File: src/rtl/trace_capture_ctrl_if.sv
// Retire-trace tap and record output handshake of the trace capture controller.
// master drives the trace bus and rec_ready; slave (the controller) drives rec_valid/rec_data.
interface trace_capture_ctrl_if;
    logic        trace_valid;
    logic [31:0] trace_instruction;
    logic [31:0] trace_rd_value;
    logic [11:0] trace_imm;
    logic [4:0]  trace_rd;
    logic [4:0]  trace_rs1;
    logic [4:0]  trace_rs2;
    logic        rec_valid;
    logic        rec_ready;
    logic [90:0] rec_data;

    modport master (
        output trace_valid, trace_instruction, trace_rd_value, trace_imm,
               trace_rd, trace_rs1, trace_rs2, rec_ready,
        input  rec_valid, rec_data
    );

    modport slave (
        input  trace_valid, trace_instruction, trace_rd_value, trace_imm,
               trace_rd, trace_rs1, trace_rs2, rec_ready,
        output rec_valid, rec_data
    );
endinterface

File: src/rtl/trace_capture_ctrl.sv
// Armed/triggered capture of retire-trace records into a show-ahead FIFO drained over valid/ready.
// Write-to-valid latency 1 cycle; a full FIFO drops (and counts) records unless the sink pops that cycle.
module trace_capture_ctrl #(
    parameter int DEPTH       = 16,
    parameter int CAPTURE_LEN = 64,
    parameter int DROP_W      = 16
) (
    input  logic                       clk,
    input  logic                       rst_n,
    trace_capture_ctrl_if.slave        tif,
    input  logic                       arm,
    input  logic                       abort,
    input  logic [31:0]                trig_mask,
    input  logic [31:0]                trig_value,
    output logic                       busy,
    output logic                       done,
    output logic                       overflow,
    output logic [DROP_W-1:0]          drop_count,
    output logic [$clog2(DEPTH+1)-1:0] fifo_level
);
    localparam int AW = $clog2(DEPTH);
    localparam int LW = $clog2(DEPTH+1);

    typedef enum logic [1:0] {IDLE, ARMED, CAPTURE, DRAIN} state_t;

    state_t        state, state_nxt;
    logic [90:0]   mem [DEPTH];
    logic [AW-1:0] wr_ptr, rd_ptr;
    logic [LW-1:0] count;
    logic [15:0]   win_cnt, win_nxt;
    logic [90:0]   rec;
    logic          match, pop, push, drop, can_write, clr_stats, done_nxt;

    assign rec = {tif.trace_instruction, tif.trace_rd_value, tif.trace_imm,
                  tif.trace_rd, tif.trace_rs1, tif.trace_rs2};
    assign match     = tif.trace_valid && ((tif.trace_instruction & trig_mask) == (trig_value & trig_mask));
    assign pop       = (count != '0) && tif.rec_ready;
    // A full FIFO still accepts the record when the head leaves in the same cycle.
    assign can_write = (count != LW'(DEPTH)) || pop;

    always_comb begin
        state_nxt = state;
        win_nxt   = win_cnt;
        push      = 1'b0;
        drop      = 1'b0;
        clr_stats = 1'b0;
        done_nxt  = 1'b0;
        case (state)
            IDLE: begin
                if (arm) begin
                    state_nxt = ARMED;
                    clr_stats = 1'b1;
                    win_nxt   = '0;
                end
            end
            ARMED: begin
                if (match) begin
                    win_nxt   = 16'd1;
                    push      = can_write;
                    drop      = !can_write;
                    state_nxt = (16'd1 == 16'(CAPTURE_LEN)) ? DRAIN : CAPTURE;
                end
            end
            CAPTURE: begin
                if (tif.trace_valid) begin
                    win_nxt = win_cnt + 16'd1;
                    push    = can_write;
                    drop    = !can_write;
                    if (win_nxt == 16'(CAPTURE_LEN)) state_nxt = DRAIN;
                end
            end
            DRAIN: begin
                if (count == '0) begin
                    state_nxt = IDLE;
                    done_nxt  = 1'b1;
                end
            end
            default: state_nxt = IDLE;
        endcase
        // Abort wins over everything and leaves the drop statistics untouched.
        if (abort) begin
            state_nxt = IDLE;
            win_nxt   = win_cnt;
            push      = 1'b0;
            drop      = 1'b0;
            clr_stats = 1'b0;
            done_nxt  = 1'b0;
        end
    end

    always_ff @(posedge clk or negedge rst_n) begin
        if (!rst_n) begin
            state      <= IDLE;
            win_cnt    <= '0;
            done       <= 1'b0;
            overflow   <= 1'b0;
            drop_count <= '0;
            wr_ptr     <= '0;
            rd_ptr     <= '0;
            count      <= '0;
        end else begin
            state   <= state_nxt;
            win_cnt <= win_nxt;
            done    <= done_nxt;
            if (clr_stats) begin
                overflow   <= 1'b0;
                drop_count <= '0;
            end else if (drop) begin
                overflow <= 1'b1;
                if (drop_count != {DROP_W{1'b1}}) drop_count <= drop_count + DROP_W'(1);
            end
            if (abort) begin
                wr_ptr <= '0;
                rd_ptr <= '0;
                count  <= '0;
            end else begin
                if (push) wr_ptr <= wr_ptr + AW'(1);
                if (pop)  rd_ptr <= rd_ptr + AW'(1);
                case ({push, pop})
                    2'b10:   count <= count + LW'(1);
                    2'b01:   count <= count - LW'(1);
                    default: count <= count;
                endcase
            end
        end
    end

    always_ff @(posedge clk) begin
        if (push) mem[wr_ptr] <= rec;
    end

    assign tif.rec_valid = (count != '0);
    assign tif.rec_data  = (count != '0) ? mem[rd_ptr] : '0;
    assign busy          = (state != IDLE);
    assign fifo_level    = count;
endmodule

File: src/flat_wrapper.sv
// flat-port wrapper written by rule: the top's interface ports become plain ports
module trace_capture_ctrl_flat 
#(
    parameter int DEPTH       = 16,
    parameter int CAPTURE_LEN = 64,
    parameter int DROP_W      = 16
)
  (clk, rst_n, arm, abort, trig_mask, trig_value, busy, done, overflow, drop_count, fifo_level, tif_trace_valid, tif_trace_instruction, tif_trace_rd_value, tif_trace_imm, tif_trace_rd, tif_trace_rs1, tif_trace_rs2, tif_rec_ready, tif_rec_valid, tif_rec_data);
  trace_capture_ctrl_if tif_i ();
  input  logic clk;
  input  logic rst_n;
  input  logic arm;
  input  logic abort;
  input  logic [31:0] trig_mask;
  input  logic [31:0] trig_value;
  output logic busy;
  output logic done;
  output logic overflow;
  output logic [DROP_W-1:0] drop_count;
  output logic [$clog2(DEPTH+1)-1:0] fifo_level;
  input wire logic [$bits(tif_i.trace_valid)-1:0] tif_trace_valid;
  input wire logic [$bits(tif_i.trace_instruction)-1:0] tif_trace_instruction;
  input wire logic [$bits(tif_i.trace_rd_value)-1:0] tif_trace_rd_value;
  input wire logic [$bits(tif_i.trace_imm)-1:0] tif_trace_imm;
  input wire logic [$bits(tif_i.trace_rd)-1:0] tif_trace_rd;
  input wire logic [$bits(tif_i.trace_rs1)-1:0] tif_trace_rs1;
  input wire logic [$bits(tif_i.trace_rs2)-1:0] tif_trace_rs2;
  input wire logic [$bits(tif_i.rec_ready)-1:0] tif_rec_ready;
  output wire logic [$bits(tif_i.rec_valid)-1:0] tif_rec_valid;
  output wire logic [$bits(tif_i.rec_data)-1:0] tif_rec_data;
  assign tif_i.trace_valid = tif_trace_valid;
  assign tif_i.trace_instruction = tif_trace_instruction;
  assign tif_i.trace_rd_value = tif_trace_rd_value;
  assign tif_i.trace_imm = tif_trace_imm;
  assign tif_i.trace_rd = tif_trace_rd;
  assign tif_i.trace_rs1 = tif_trace_rs1;
  assign tif_i.trace_rs2 = tif_trace_rs2;
  assign tif_i.rec_ready = tif_rec_ready;
  assign tif_rec_valid = tif_i.rec_valid;
  assign tif_rec_data = tif_i.rec_data;
  trace_capture_ctrl #(.DEPTH(DEPTH), .CAPTURE_LEN(CAPTURE_LEN), .DROP_W(DROP_W)) u_core (.clk(clk), .rst_n(rst_n), .tif(tif_i), .arm(arm), .abort(abort), .trig_mask(trig_mask), .trig_value(trig_value), .busy(busy), .done(done), .overflow(overflow), .drop_count(drop_count), .fifo_level(fifo_level));
endmodule
File: config.mk
export PLATFORM = asap7
export DESIGN_NAME = trace_capture_ctrl_flat
export DESIGN_NICKNAME = d
export VERILOG_FILES = /design/src/rtl/trace_capture_ctrl_if.sv /design/src/rtl/trace_capture_ctrl.sv /design/src/flat_wrapper.sv
export SDC_FILE = /design/constraint.sdc
export NUM_CORES = 1
export LEC_CHECK = 0
export BUFFER_PORTS_ARGS = -buffer_cell BUFx4_ASAP7_75t_R
export CAP_MARGIN = 20
export CORE_MARGIN = 1.2
export CORE_UTILIZATION = 35
export CORNER = TC
export DETAILED_ROUTE_END_ITERATION = 10
export PLACE_DENSITY_LB_ADDON = 0.15
export SYNTH_ARGS = -nofsm -noshare
export SYNTH_HDL_FRONTEND = slang
export SYNTH_SLANG_ARGS = --single-unit
File: constraint.sdc
# times in ps, capacitances in fF
create_clock -name clk -period 482 [get_ports clk]
set_input_delay 72.3 -clock clk [delete_from_list [all_inputs] [get_ports clk]]
set_output_delay 72.3 -clock clk [all_outputs]
set_load 5 [all_outputs]
==> Word-level counts from Yosys, hierarchy flattened <==
Memory sizes are Yosys's and may differ from the RTL's.
Cells that the tools add are included.
{ "totals": {"out_inout_bits": 116, "in_bits": 161, "ramBits": 1456, "memories": 1, "word_cells": 91, "register_bits": 49} }
{ "op_classes": {"muxes": 39, "reduce_logical": 17, "eq_ne": 17, "add_sub_neg": 6, "bitwise_logic": 3} }
{ "memory_table": {"columns": ["memory", "depth", "width", "read_ports", "rd_ports_with_merged_regs", "wr", "line_no", "source"], "rows": [
  ["u_core.mem", 16, 91, 1, 0, 1, "trace_capture_ctrl.sv:27", "logic [90:0] mem [DEPTH];"]
]} }
{ "ops": {"columns": ["op", "count"], "rows": [
  ["$mux 16", 6],
  ["$mux 91", 1],
  ["$and 32x32->32", 2],
  ["$pmux 16 s3", 1],
  ["$add 16x1->16 const B", 2],
  ["$eq 32x32->1", 1],
  ["$eq 16x7->1 const B", 1],
  ["$mux 1", 16],
  ["$mux 4", 4],
  ["$ne 16x16->1 const B", 1],
  ["$mux 2", 6],
  ["$pmux 5 s2", 1],
  ["$reduce_and 5->1", 2],
  ["$reduce_bool 2->1", 5],
  ["$ne 3x2->1 const B", 3],
  ["$add 4x1->4 const B", 2],
  ["$pmux 2 s4", 1],
  ["$eq 2x2->1 const B", 3],
  ["$ne 3x3->1 const B", 2],
  ["$reduce_bool 3->1", 2],
  ["$add 5x1->5 const B", 1],
  ["$logic_not 5->1", 1],
  ["$mux 5", 1],
  ["$ne 5x5->1 const B", 1],
  ["12 further kinds", 16]
]} }

==> Depth between registers and ports, before layout <==
Gate-level depths: netlist of the first run.
{ "depth": {"depth_word": 9, "ltp_mapped": 16, "depth_no_buf": 13} }

==> Worst setup path after synthesis of the first run <==
No wires, ideal clock.
{ "synth_path": {"path_kind": "input port to flip-flop", "from": "in tif_trace_instruction[15]", "to": "reg u_core.count[2], in the netlist u_core.fifo_level[2]", "slack_ps": -16.4, "path_stages": 14, "n_path_buf": 3, "setup_time_ps": 18.6, "t_arrival_ps": 479.8, "required_time_ps": 463.4, "path_cell_list": "BUFx3 -> XOR2x2 -> AO22x1 -> AO221x1 -> OR4x1 -> OAI21x1 -> BUFx6f -> AO21x1 -> BUFx2 -> FAx1 -> INVx1 -> FAx1 -> AND3x1 -> OR2x2"} }
{ "synth_via": {"elab_chain_cells": 9, "elab_cells_between_ends": 11, "classes_between": "eq/ne (3); mux (5); bitwise (1); reduce/logical (2)"} }
{ "synth_rtl": {"columns": ["item", "line_no", "source"], "rows": [
  ["start: declaration", "flat_wrapper.sv:22", "input wire logic [$bits(tif_i.trace_instruction)-1:0] tif_trace_instruction;"],
  ["$and 32x32->32 (*)", "trace_capture_ctrl.sv:36", "assign match = tif.trace_valid && ((tif.trace_instruction & trig_mask) == (trig_value & trig_mask));"],
  ["$eq 32x32->1 (*)", "trace_capture_ctrl.sv:36", null],
  ["$logic_and 1x1->1 (*)", "trace_capture_ctrl.sv:36", null],
  ["$mux 1 (*)", "trace_capture_ctrl.sv:57", "if (match) begin"],
  ["$pmux 1 s2 (*)", "trace_capture_ctrl.sv:48", "case (state)"],
  ["$mux 1 (*)", "trace_capture_ctrl.sv:81", "if (abort) begin"],
  ["$eq 2x1->1 or $eq 2x2->1 (tied branches)", "trace_capture_ctrl.sv:119", "case ({push, pop})"],
  ["$pmux 5 s2", "trace_capture_ctrl.sv:119", null],
  ["$mux 5", "trace_capture_ctrl.sv:112", "if (abort) begin"],
  ["end signal: assignment", "trace_capture_ctrl.sv:120", "2'b10: count <= count + LW'(1);"],
  ["end signal: assignment", "trace_capture_ctrl.sv:121", "2'b01: count <= count - LW'(1);"],
  ["end signal: assignment", "trace_capture_ctrl.sv:122", "default: count <= count;"],
  ["end: declaration", "trace_capture_ctrl.sv:29", "logic [LW-1:0] count;"]
]} }
Every way passes the cells marked *; elsewhere a longest branch is shown, timed or not.
A chain may end at the register's enable or synchronous reset.

==> Worst setup path after layout of the first run <==
{ "layout_path": {"from": "reg u_core.rd_ptr[0]", "to": "out tif_rec_data[41]"} }
{ "layout_via": {"elab_chain_cells": 2} }
{ "layout_rtl": {"columns": ["item", "line_no", "source"], "rows": [
  ["start: declaration", "trace_capture_ctrl.sv:28", "logic [AW-1:0] wr_ptr, rd_ptr;"],
  ["start signal: assignment", "trace_capture_ctrl.sv:118", "if (pop) rd_ptr <= rd_ptr + AW'(1);"],
  ["$mem_v2 16x91", null, null],
  ["$mux 91", "trace_capture_ctrl.sv:133", "assign tif.rec_data = (count != '0) ? mem[rd_ptr] : '0;"],
  ["end: declaration", "flat_wrapper.sv:30", "output wire logic [$bits(tif_i.rec_data)-1:0] tif_rec_data;"]
]} }
Every way passes these cells.

==> metrics.txt, run 1 <==
crit start category=flip-flop; Max FO, Critical Path=7; Vias/cell=7.99; share of cells above drive strength 1=33.0%; minimum clock period after layout=550 ps; Cell Area, Synth=1050 µm²; port bufs=276; commonest cells after routing, fill and taps aside=DFFHQNx1 (1456), AO21x1 (1207), NAND2x1 (1021); worst setup path start=u_core.rd_ptr[0]; row cnt=202; M2 wire length=12500 µm; Syn-to-layout area delta=12.3%; height of the die=57.1 µm; Req. time, crit path=410 ps; Vias=73900; dpl hpwl=17800 µm; flop-to-flop setup slack=44 ps; hold path endpoint=u_core.mem[11][72]; overall global routing resource usage=9.90%; Clock Latency Late Sink=111 ps; DRT iter0 DRCs=1413; ys async rst share=3.26%; Pwr Density=9640 nW/µm²; Crit Path Class=reg2out; launch point of the worst reg-to-reg path=u_core.fifo_level[3]; worst-case clock buffer depth=3; Hold Path Class=in2reg; Hold WS=22.8 ps; CTS root buffer=BUFx16f; Clock transition at path regs=20 ps; worst path arrival time=478 ps; reg2reg end=u_core.mem[0][78]; commonest non-fill, non-tap cell in the layout=DFFHQNx1; maximum clock frequency=1820 MHz; Synth Register Bits=1505; I/O Pins=277; Mapped Cells=8344; Cell variety after synth=34; VDD IR max=4.68 mV; nets=8729; number of global-route vias before repair=64700; routed len/inst=3.08 µm; Slew headroom=21.6%; Fill cells=14200; largest family of logic cells by synthesized area=compound AO/OA/AOI/OAI gates; routability cong.=0.550; dominant synthesized flop cell=DFFHQNx1; final setup vio count=91; H-tree Lvls=3; hold path start=tif_trace_instruction[13]; number of CTS-inserted buffers=89; Adder-Cell Fraction of Synth Area=0.0390%; failing checks=negative setup slack; YS warnings=1; leakage=1330 nW; Final ANT Viol Nets=0; first drt pass iteration count=4; M3 WL=13500 µm; initial core utilization=35.1%; CTS tree=done; maxcap violations=0; Worst-Margin Slew=251 ps; CP Capture Type=output port; cells on worst reg2reg path=9; simple-gate area share of the yosys netlist=23.6%; Core ar.=2980 µm²; ANT cells=0; synthesized area per cell=0.126 µm²; Sink Count=1505; total gr overflow=0; xor/xnor share of the synthesized area=0.658%; final setup margin=-68.0 ps; DR WL M4=2040 µm; chip width=57.1 µm; final slew viol count=0; compound-cell area share of the yosys netlist=25.0%; period utilization=114%; status=finished with violations; WHS Path Cells=3; final wirelength=28500 µm; Die Area=3260 µm²; largest net degree at the start of global routing=91; drt drc=0; final core occ=39.5%; RSZ-0062 raised after global routing=yes; Hold Vio Cnt, Final=0; final worst clock skew=16.6 ps; sequential area share after synthesis=42.3%; first-pass GRT wire length=40300 µm
sequential cells by signal (all words and copies together), names as in the netlist:
signal and count:
u_core.done 1, u_core.drop_count 16, u_core.fifo_level 5, u_core.mem 1456
u_core.overflow 1, u_core.rd_ptr 4, u_core.state 2, u_core.win_cnt 16
u_core.wr_ptr 4
metal layers:
metal  vias up  part of all wire [%]  track usage, %
M1       27900                     -               -
M2       42400                    44            25.2
M3        3292                    48            19.9
M4         300                   7.2            1.76
M5           2                   1.4            1.20
M6           2                     0         0.00376
M7           -                 0.014          0.0134
cells in the mapped netlist, types with 2 or more instances:
cell / number / share of area, %
AND2x2: 391 / 3.3
AND3x1: 117 / 0.98
AND4x1: 102 / 0.99
AND5x1: 6 / 0.067
AO21x1: 1207 / 10
AO221x1: 8 / 0.11
AO22x1: 8 / 0.10
AOI211x1: 3 / 0.050
AOI21x1: 8 / 0.089
BUFx2: 666 / 4.6
BUFx3: 157 / 1.3
BUFx4f: 14 / 0.16
BUFx6f: 11 / 0.15
DFFASRHQNx1: 49 / 1.8
DFFHQNx1: 1456 / 41
FAx1: 2 / 0.039
INVx1: 504 / 2.1
NAND2x1: 1023 / 8.5
NOR2x1: 742 / 6.2
NOR3x1: 2 / 0.031
OA211x2: 457 / 5.1
OA21x2: 751 / 7.3
OAI21x1: 193 / 2.1
OR2x2: 100 / 0.84
OR3x1: 303 / 2.5
OR4x1: 13 / 0.13
OR5x1: 3 / 0.033
XNOR2x2: 11 / 0.17
XOR2x2: 32 / 0.49
cells by family (layout without fill, tap and decap cells):
logic type | after synthesis | count (layout)
DFF | 1505 | 1505
other | 1 | 49
and+or+nand+nor | 2803 | 2803
AOI/OAI and AO/OA | 2638 | 2638
buffers and inverters | 1352 | 1602
xor gates and xnor gates | 43 | 43
adders and majority gates | 2 | 2
repair_timing:
action / CTS / global route
hold buffers: 71 / 0
hold endpoints to repair: 863 / 0
gates cloned: 30 / 28
setup endpoints to repair: 91 / 91
resized for setup: 284 / 167
setup buffers: 29 / 32
pin swaps: 38 / 99
through the flow:
| step | TNS, ps | area, µm² | cells | total power (W) | setup slack, ps |
|---|---|---|---|---|---|
| after global placement | -391 | 1090 | 8898 | 0.00695 | -10.3 |
| after CTS | -7169 | 1160 | 9194 | 0.0112 | -88.3 |
| after global routing | -7325 | 1180 | 9250 | 0.0116 | -92.2 |
| final | -5052 | 1180 | 9250 | 0.0113 | -68.0 |
| after detailed placement | -735 | 1090 | 8898 | 0.00694 | -10.0 |
| after floorplan | 0 | 1050 | 8392 | 0.00607 | 0.338 |
cell type report:
type	instances	area, µm²	share of cell area [%]
well taps	608	17.7	1.51
tie cells	49	2.14	0.182
flip-flops and latches	1505	443	37.7
repair inverters	3	0.481	0.0409
clock buffers	139	50.4	4.28
clock inverters	28	3.66	0.311
multi-input cells	5486	520	44.2
inverters	504	22.4	1.90
repair buffers	928	117	9.92
worst max-delay path by stage:
stage / slack (ps) / end
2_1_floorplan: 0.3 / u_core.fifo_level[2]
3_3_place_gp: -10 / u_core.mem[0][82]
3_5_place_dp: -10 / u_core.mem[2][25]
4_1_cts: -88 / tif_rec_data[37]
5_1_grt: -92 / tif_rec_data[48]
6_report: -68 / tif_rec_data[41]
power by group:
group / switching, W / internal, W
Clock: 0.00144 / 0.00237
Combinational: 0.00195 / 0.00189
Sequential: 0.0000183 / 0.00367
Total: 0.00341 / 0.00793
worst max-delay path, cell delays in order (launching register included):
cell,delay [ps]
DFFASRHQNx1,65
BUFx3,31
BUFx12f,21
BUFx12f,21
BUFx12f,24
AND2x2,20
AO21x1,23
OR2x2,23
OA211x2,34
OR3x1,36
INVx1,13
OA21x2,25
BUFx6f,21
(Power assumes the default switching activity.)
==> run 2: changes to the inputs <==
- REMOVE_ABC_BUFFERS: unset -> 1
- SKIP_LAST_GASP: unset -> 1
==> run 2 against run 1 <==
Compared with the run above:
- the flow still finishes with violations (negative setup slack)
- clock skew down 4.9 ps
- die area unchanged
- via count up 0.35%
- hold slack better by 3.1 ps
- sequential cell count unchanged
- wire length up 1.8%
- setup slack better by 1.7 ps
- count of clock-buffer cells in the layout down 3
- highest routed layer is now M5
==> metrics.txt, run 2 (same netlist as run 1, synthesis figures left out) <==
status=finished with violations; final setup vio count=91; number of CTS-inserted buffers=88; Vias/cell=8.07; row cnt=202; Biggest register=u_core.mem; routed len/inst=3.15 µm; CP Capture Type=output port; Hold WS=25.9 ps; final wirelength=29000 µm; routability cong.=0.552; I/O Pins=277; failing checks=negative setup slack; CP peak stage delay=59 ps; first drt pass iteration count=4; initial core utilization=35.1%; total gr overflow=0; final worst clock skew=11.7 ps; commonest non-fill, non-tap cell in the layout=DFFHQNx1; port bufs=276; DRT iter0 DRCs=1438; Top delay family on crit path=buffers and inverters; first-pass GRT wire length=41200 µm; Tot Pwr=0.0110 W; crit path buf inv count=6; crit-path cells=BUFx6f, BUFx12f, INVx13, BUFx16f, AO21x1, OR2x2, OA211x2, OR3x1, INVx1, OA21x2, BUFx6f; Slew headroom=23.3%; VDD IR max=5.12 mV; height of the die=57.1 µm; Max FO, Critical Path=44; final setup margin=-66.3 ps; maximum clock frequency=1820 MHz; Top Registers=u_core.mem: 1456 flops, u_core.drop_count: 16 flops, u_core.win_cnt: 16 flops; leakage=1330 nW; Clock Latency Late Sink=106 ps; number of global-route vias before repair=64700; ANT cells=0; Hold Path Class=in2reg; chip width=57.1 µm; share of cells above drive strength 1=32.6%; Pwr Density=9410 nW/µm²; final slew viol count=0; commonest cells after routing, fill and taps aside=DFFHQNx1 (1456), AO21x1 (1207), NAND2x1 (1017); minimum clock period after layout=548 ps; placed instance area=1090 µm²; Syn-to-layout area delta=11.8%; Clock transition at path regs=17 ps; Crit Path Class=reg2out; Core ar.=2980 µm²; overall global routing resource usage=10.2%; design area=1170 µm²; Worst-Margin Slew=245 ps; largest net degree at the start of global routing=112; Hold Vio Cnt, Final=0; top routing layer in use=M5; Req. time, crit path=410 ps; DR WL M4=2360 µm; max reg flops=1456; worst-case clock buffer depth=3; CTS tree=done; Sink Count=1505; dpl hpwl=17700 µm; CP max stage cell=DFFASRHQNx1; H-tree Lvls=3; Die Area=3260 µm²; worst path arrival time=476 ps; M2 wire length=12700 µm; CTS root buffer=BUFx16f; Final ANT Viol Nets=0; crit start category=flip-flop; RSZ-0062 raised after global routing=yes; M3 WL=13500 µm; drt drc=0; maxcap violations=0; nets=8680; Crit path top cell by count=BUFx6f; Vias=74200; period utilization=114%; dpl ws=-64.2 ps
## run 2: cell count changes in the layout (fill, tap and decap cells not counted), sizes merged
cell | previous run | this run
CKINVDC | 4 | 1
INV | 531 | 529
BUF | 1067 | 1018
## run 2: path summary, 6_finish.rpt
path / from / to / slack [ps] / cells past startpoint
worst max-delay path: u_core.rd_ptr[0] / tif_rec_data[55] / -66 / 11
worst min register to register: u_core.mem[6][8] / u_core.mem[6][8] / 52 / 1
min in group asynchronous: rst_n / u_core.overflow / 52 / 3
worst max register to register: u_core.state[0] / u_core.mem[10][43] / 50 / 8
max in group asynchronous: rst_n / u_core.fifo_level[2] / 372 / 3
worst min-delay path: tif_trace_instruction[7] / u_core.mem[8][66] / 26 / 3
## run 2: area by class of cell
| cell class | count | area [µm²] |
|---|---|---|
| fill | 14200 | 1810 |
| multi-input combinational | 5486 | 520 |
| sequential | 1505 | 443 |
| timing repair buffer | 882 | 115 |
| clock buffer | 136 | 48.2 |
| inverter | 504 | 22.4 |
| tap | 608 | 17.7 |
| clock inverter | 25 | 2.57 |
| tie | 49 | 2.14 |
| timing repair inverter | 1 | 0.190 |
## run 2: timing repair
item | 4_1_cts | 5_1_grt
setup endpoints to repair | 91 | 91
cloned | 38 | 9
pin swaps | 83 | 89
setup buffers | 26 | 14
endpoints found under the hold margin | 957 | 0
resized for setup | 279 | 62
hold buffers | 64 | 0
## run 2: metal layers
| metal | vias to the layer above | GRT usage, % |
|---|---|---|
| M3 | 3354 | 20.2 |
| M7 | - | 0 |
| M4 | 334 | 2.26 |
| M6 | 0 | 0 |
| M2 | 42600 | 25.9 |
| M1 | 27800 | - |
| M5 | 0 | 1.25 |
## run 2: power breakdown
part / internal, W / switching, W / leakage [nW] / total, W
Sequential: 0.00366 / 0.0000183 / 316 / 0.00368
Clock: 0.00226 / 0.00141 / 80.2 / 0.00367
Combinational: 0.00178 / 0.00189 / 937 / 0.00367
## run 2: through the flow
stage / setup TNS [ps] / utilization, % / std cells
finish: -4917 / 39.3 / 9196
global route: -7505 / 39.3 / 9196
CTS: -7002 / 39.1 / 9172
detailed placement: -65842 / 36.5 / 8883
global placement: -63524 / 36.5 / 8883
floorplan: -1744560 / - / 7544
## run 2: worst register-to-register path, stage delays in order (launching register included)
cell and delay, ps:
DFFASRHQNx1 73, INVx1 20, AND2x2 31, OA21x2 38, AND3x1 66, NAND2x2 24
OR5x1 62, BUFx10 38, OA21x2 69
==> run 3: changes to the inputs <==
- CORE_ASPECT_RATIO: unset -> 1.5
==> run 3 against run 2 <==
Compared with the run above:
- the flow still finishes with violations (negative setup slack)
- final cell count is essentially flat
- count of clock-buffer cells in the layout decreased by 7
- via count is 1.2% lower
- die area grew 0.16%
- critical endpoint is now tif_rec_data[90]
- critical path type unchanged
==> metrics.txt, run 3 (same netlist as run 1, synthesis figures left out) <==
VDD IR max=4.54 mV; CP peak stage delay=71 ps; Crit path top cell by count=BUFx10; Hold Path Class=in2reg; Switching Share=30.2%; final core occ=39.2%; worst-case clock buffer depth=3; maximum clock frequency=1770 MHz; Tot Pwr=0.0110 W; minimum clock period after layout=564 ps; ANT cells=0; Pwr Density=9380 nW/µm²; P_int=0.00765 W; I/O Pins=277; Req. time, crit path=410 ps; initial core utilization=35.2%; max reg flops=1456; failing checks=negative setup slack; drt drc=0; DRT iter0 DRCs=1203; Crit Path Class=reg2out; worst path arrival time=491 ps; switching power total=0.00330 W; number of CTS-inserted buffers=81; Syn-to-layout area delta=11.4%; port bufs=276; chip width=47.1 µm; CTS root buffer=BUFx16f; nets=8685; overall global routing resource usage=9.94%; height of the die=69.4 µm; commonest cells after routing, fill and taps aside=DFFHQNx1 (1456), AO21x1 (1207), NAND2x1 (1016); final worst clock skew=13.9 ps; dpl hpwl=17800 µm; share of cells above drive strength 1=32.7%; Fill cells=14300; routed len/inst=3.07 µm; CP max stage cell=DFFASRHQNx1; Top delay family on crit path=buffers and inverters; crit start category=flip-flop; final setup margin=-81.8 ps; Comb pwr share=34.6%; row cnt=247; Final ANT Viol Nets=0; Max FO, Critical Path=38; final slew viol count=0; CP Capture Type=output port; first drt pass iteration count=5; RSZ-0062 raised after global routing=yes; final setup vio count=91; Clock transition at path regs=22 ps; crit-path cells=BUFx10, INVx13, BUFx12f, BUFx10, AO21x1, OR2x2, OA211x2, OR3x1, INVx1, OA21x2, BUFx4; clock network fraction of total power=31.8%; maxcap violations=0; crit path buf inv count=6; Flop pwr share=33.6%; Setup TNS=-6107 ps; number of global-route vias before repair=65200; H-tree Lvls=3; first-pass GRT wire length=40400 µm; Die Area=3270 µm²; Clock Latency Late Sink=108 ps; Sink Count=1505; Hold Vio Cnt, Final=0; CTS tree=done; leakage=1320 nW; Worst-Margin Slew=263 ps; status=finished with violations; Finished Layout Cells=9204; final wirelength=28300 µm; period utilization=117%; Vias/cell=7.96; largest net degree at the start of global routing=140; Biggest register=u_core.mem; Core ar.=2970 µm²; dpl ws=-86.0 ps; routability cong.=0.570; Top Registers=u_core.mem: 1456 flops, u_core.drop_count: 16 flops, u_core.win_cnt: 16 flops; Vias=73300; total gr overflow=0; Slew headroom=17.7%; commonest non-fill, non-tap cell in the layout=DFFHQNx1; # placed instances=8893
[run 3: cell count changes in the layout (fill, tap and decap cells not counted), moves of 3 or more]
| cell | change |
|---|---|
| BUFx24 | -14 |
| BUFx10 | -3 |
| BUFx3 | +21 |
| BUFx4 | -16 |
| BUFx6f | +22 |
| INVx2 | +10 |
| INVx8 | -4 |
| INVx3 | -5 |
| BUFx4f | +4 |
| INVx1 | -10 |
| BUFx8 | -11 |
[run 3: timing repair]
item	4_1_cts	5_1_grt
endpoints found under the setup margin	92	92
gates resized for setup	195	175
pin swaps	44	89
setup buffers	21	25
hold endpoints to repair	888	0
gates cloned	38	14
hold buffers	69	0
[run 3: path summary, 6_finish.rpt]
check	slack [ps]	cells past startpoint	start	endpoint
worst max-delay path	-82	11	u_core.rd_ptr[0]	tif_rec_data[90]
worst min-delay path	27	3	tif_trace_rd_value[3]	u_core.mem[7][30]
worst max register to register	39	9	u_core.state[1]	u_core.mem[6][20]
worst min register to register	52	1	u_core.mem[6][33]	u_core.mem[6][33]
max in group asynchronous	369	3	rst_n	u_core.wr_ptr[0]
min in group asynchronous	41	3	rst_n	u_core.drop_count[5]
[run 3: worst min-delay path, stage by stage]
cell and delay [ps]:
BUFx2 15, BUFx4 34, AO21x1 27
[run 3: area by class of cell]
class / instances / area (µm²) / area share (%)
clock buffers: 129 / 45.3 / 3.88
multi-input cells: 5486 / 520 / 44.6
repair buffers: 894 / 113 / 9.71
flip-flops and latches: 1505 / 443 / 38.0
inverters: 504 / 22.5 / 1.93
tie cells: 49 / 2.14 / 0.184
well taps: 618 / 18.0 / 1.54
clock inverters: 18 / 2.41 / 0.206
repair inverters: 1 / 0.0875 / 0.00749
[run 3: layer usage]
| metal | routed length (µm) | track usage [%] |
|---|---|---|
| M2 | 11400 | 23.1 |
| M3 | 14500 | 21.8 |
| M4 | 1940 | 1.80 |
| M5 | 391 | 1.13 |
| M6 | 5 | 0 |
| M7 | 0 | 0 |
[run 3: per-stage QoR]
stage	hold WS, ps	area, µm²
2_1_floorplan	51.0	984
3_3_place_gp	52.0	1090
3_5_place_dp	52.5	1090
4_1_cts	0.165	1160
5_1_grt	17.4	1170
6_report	27.5	1170
[run 3: power groups by stage]
stage	Clock, W	Combinational, W	Sequential (W)
final	0.00349	0.00378	0.00368
after global routing	0.00363	0.00394	0.00367
after CTS	0.00352	0.00356	0.00368
after detailed placement	0	0.00312	0.00381
after global placement	0	0.00312	0.00381
after floorplan	0	0.00103	0.00386
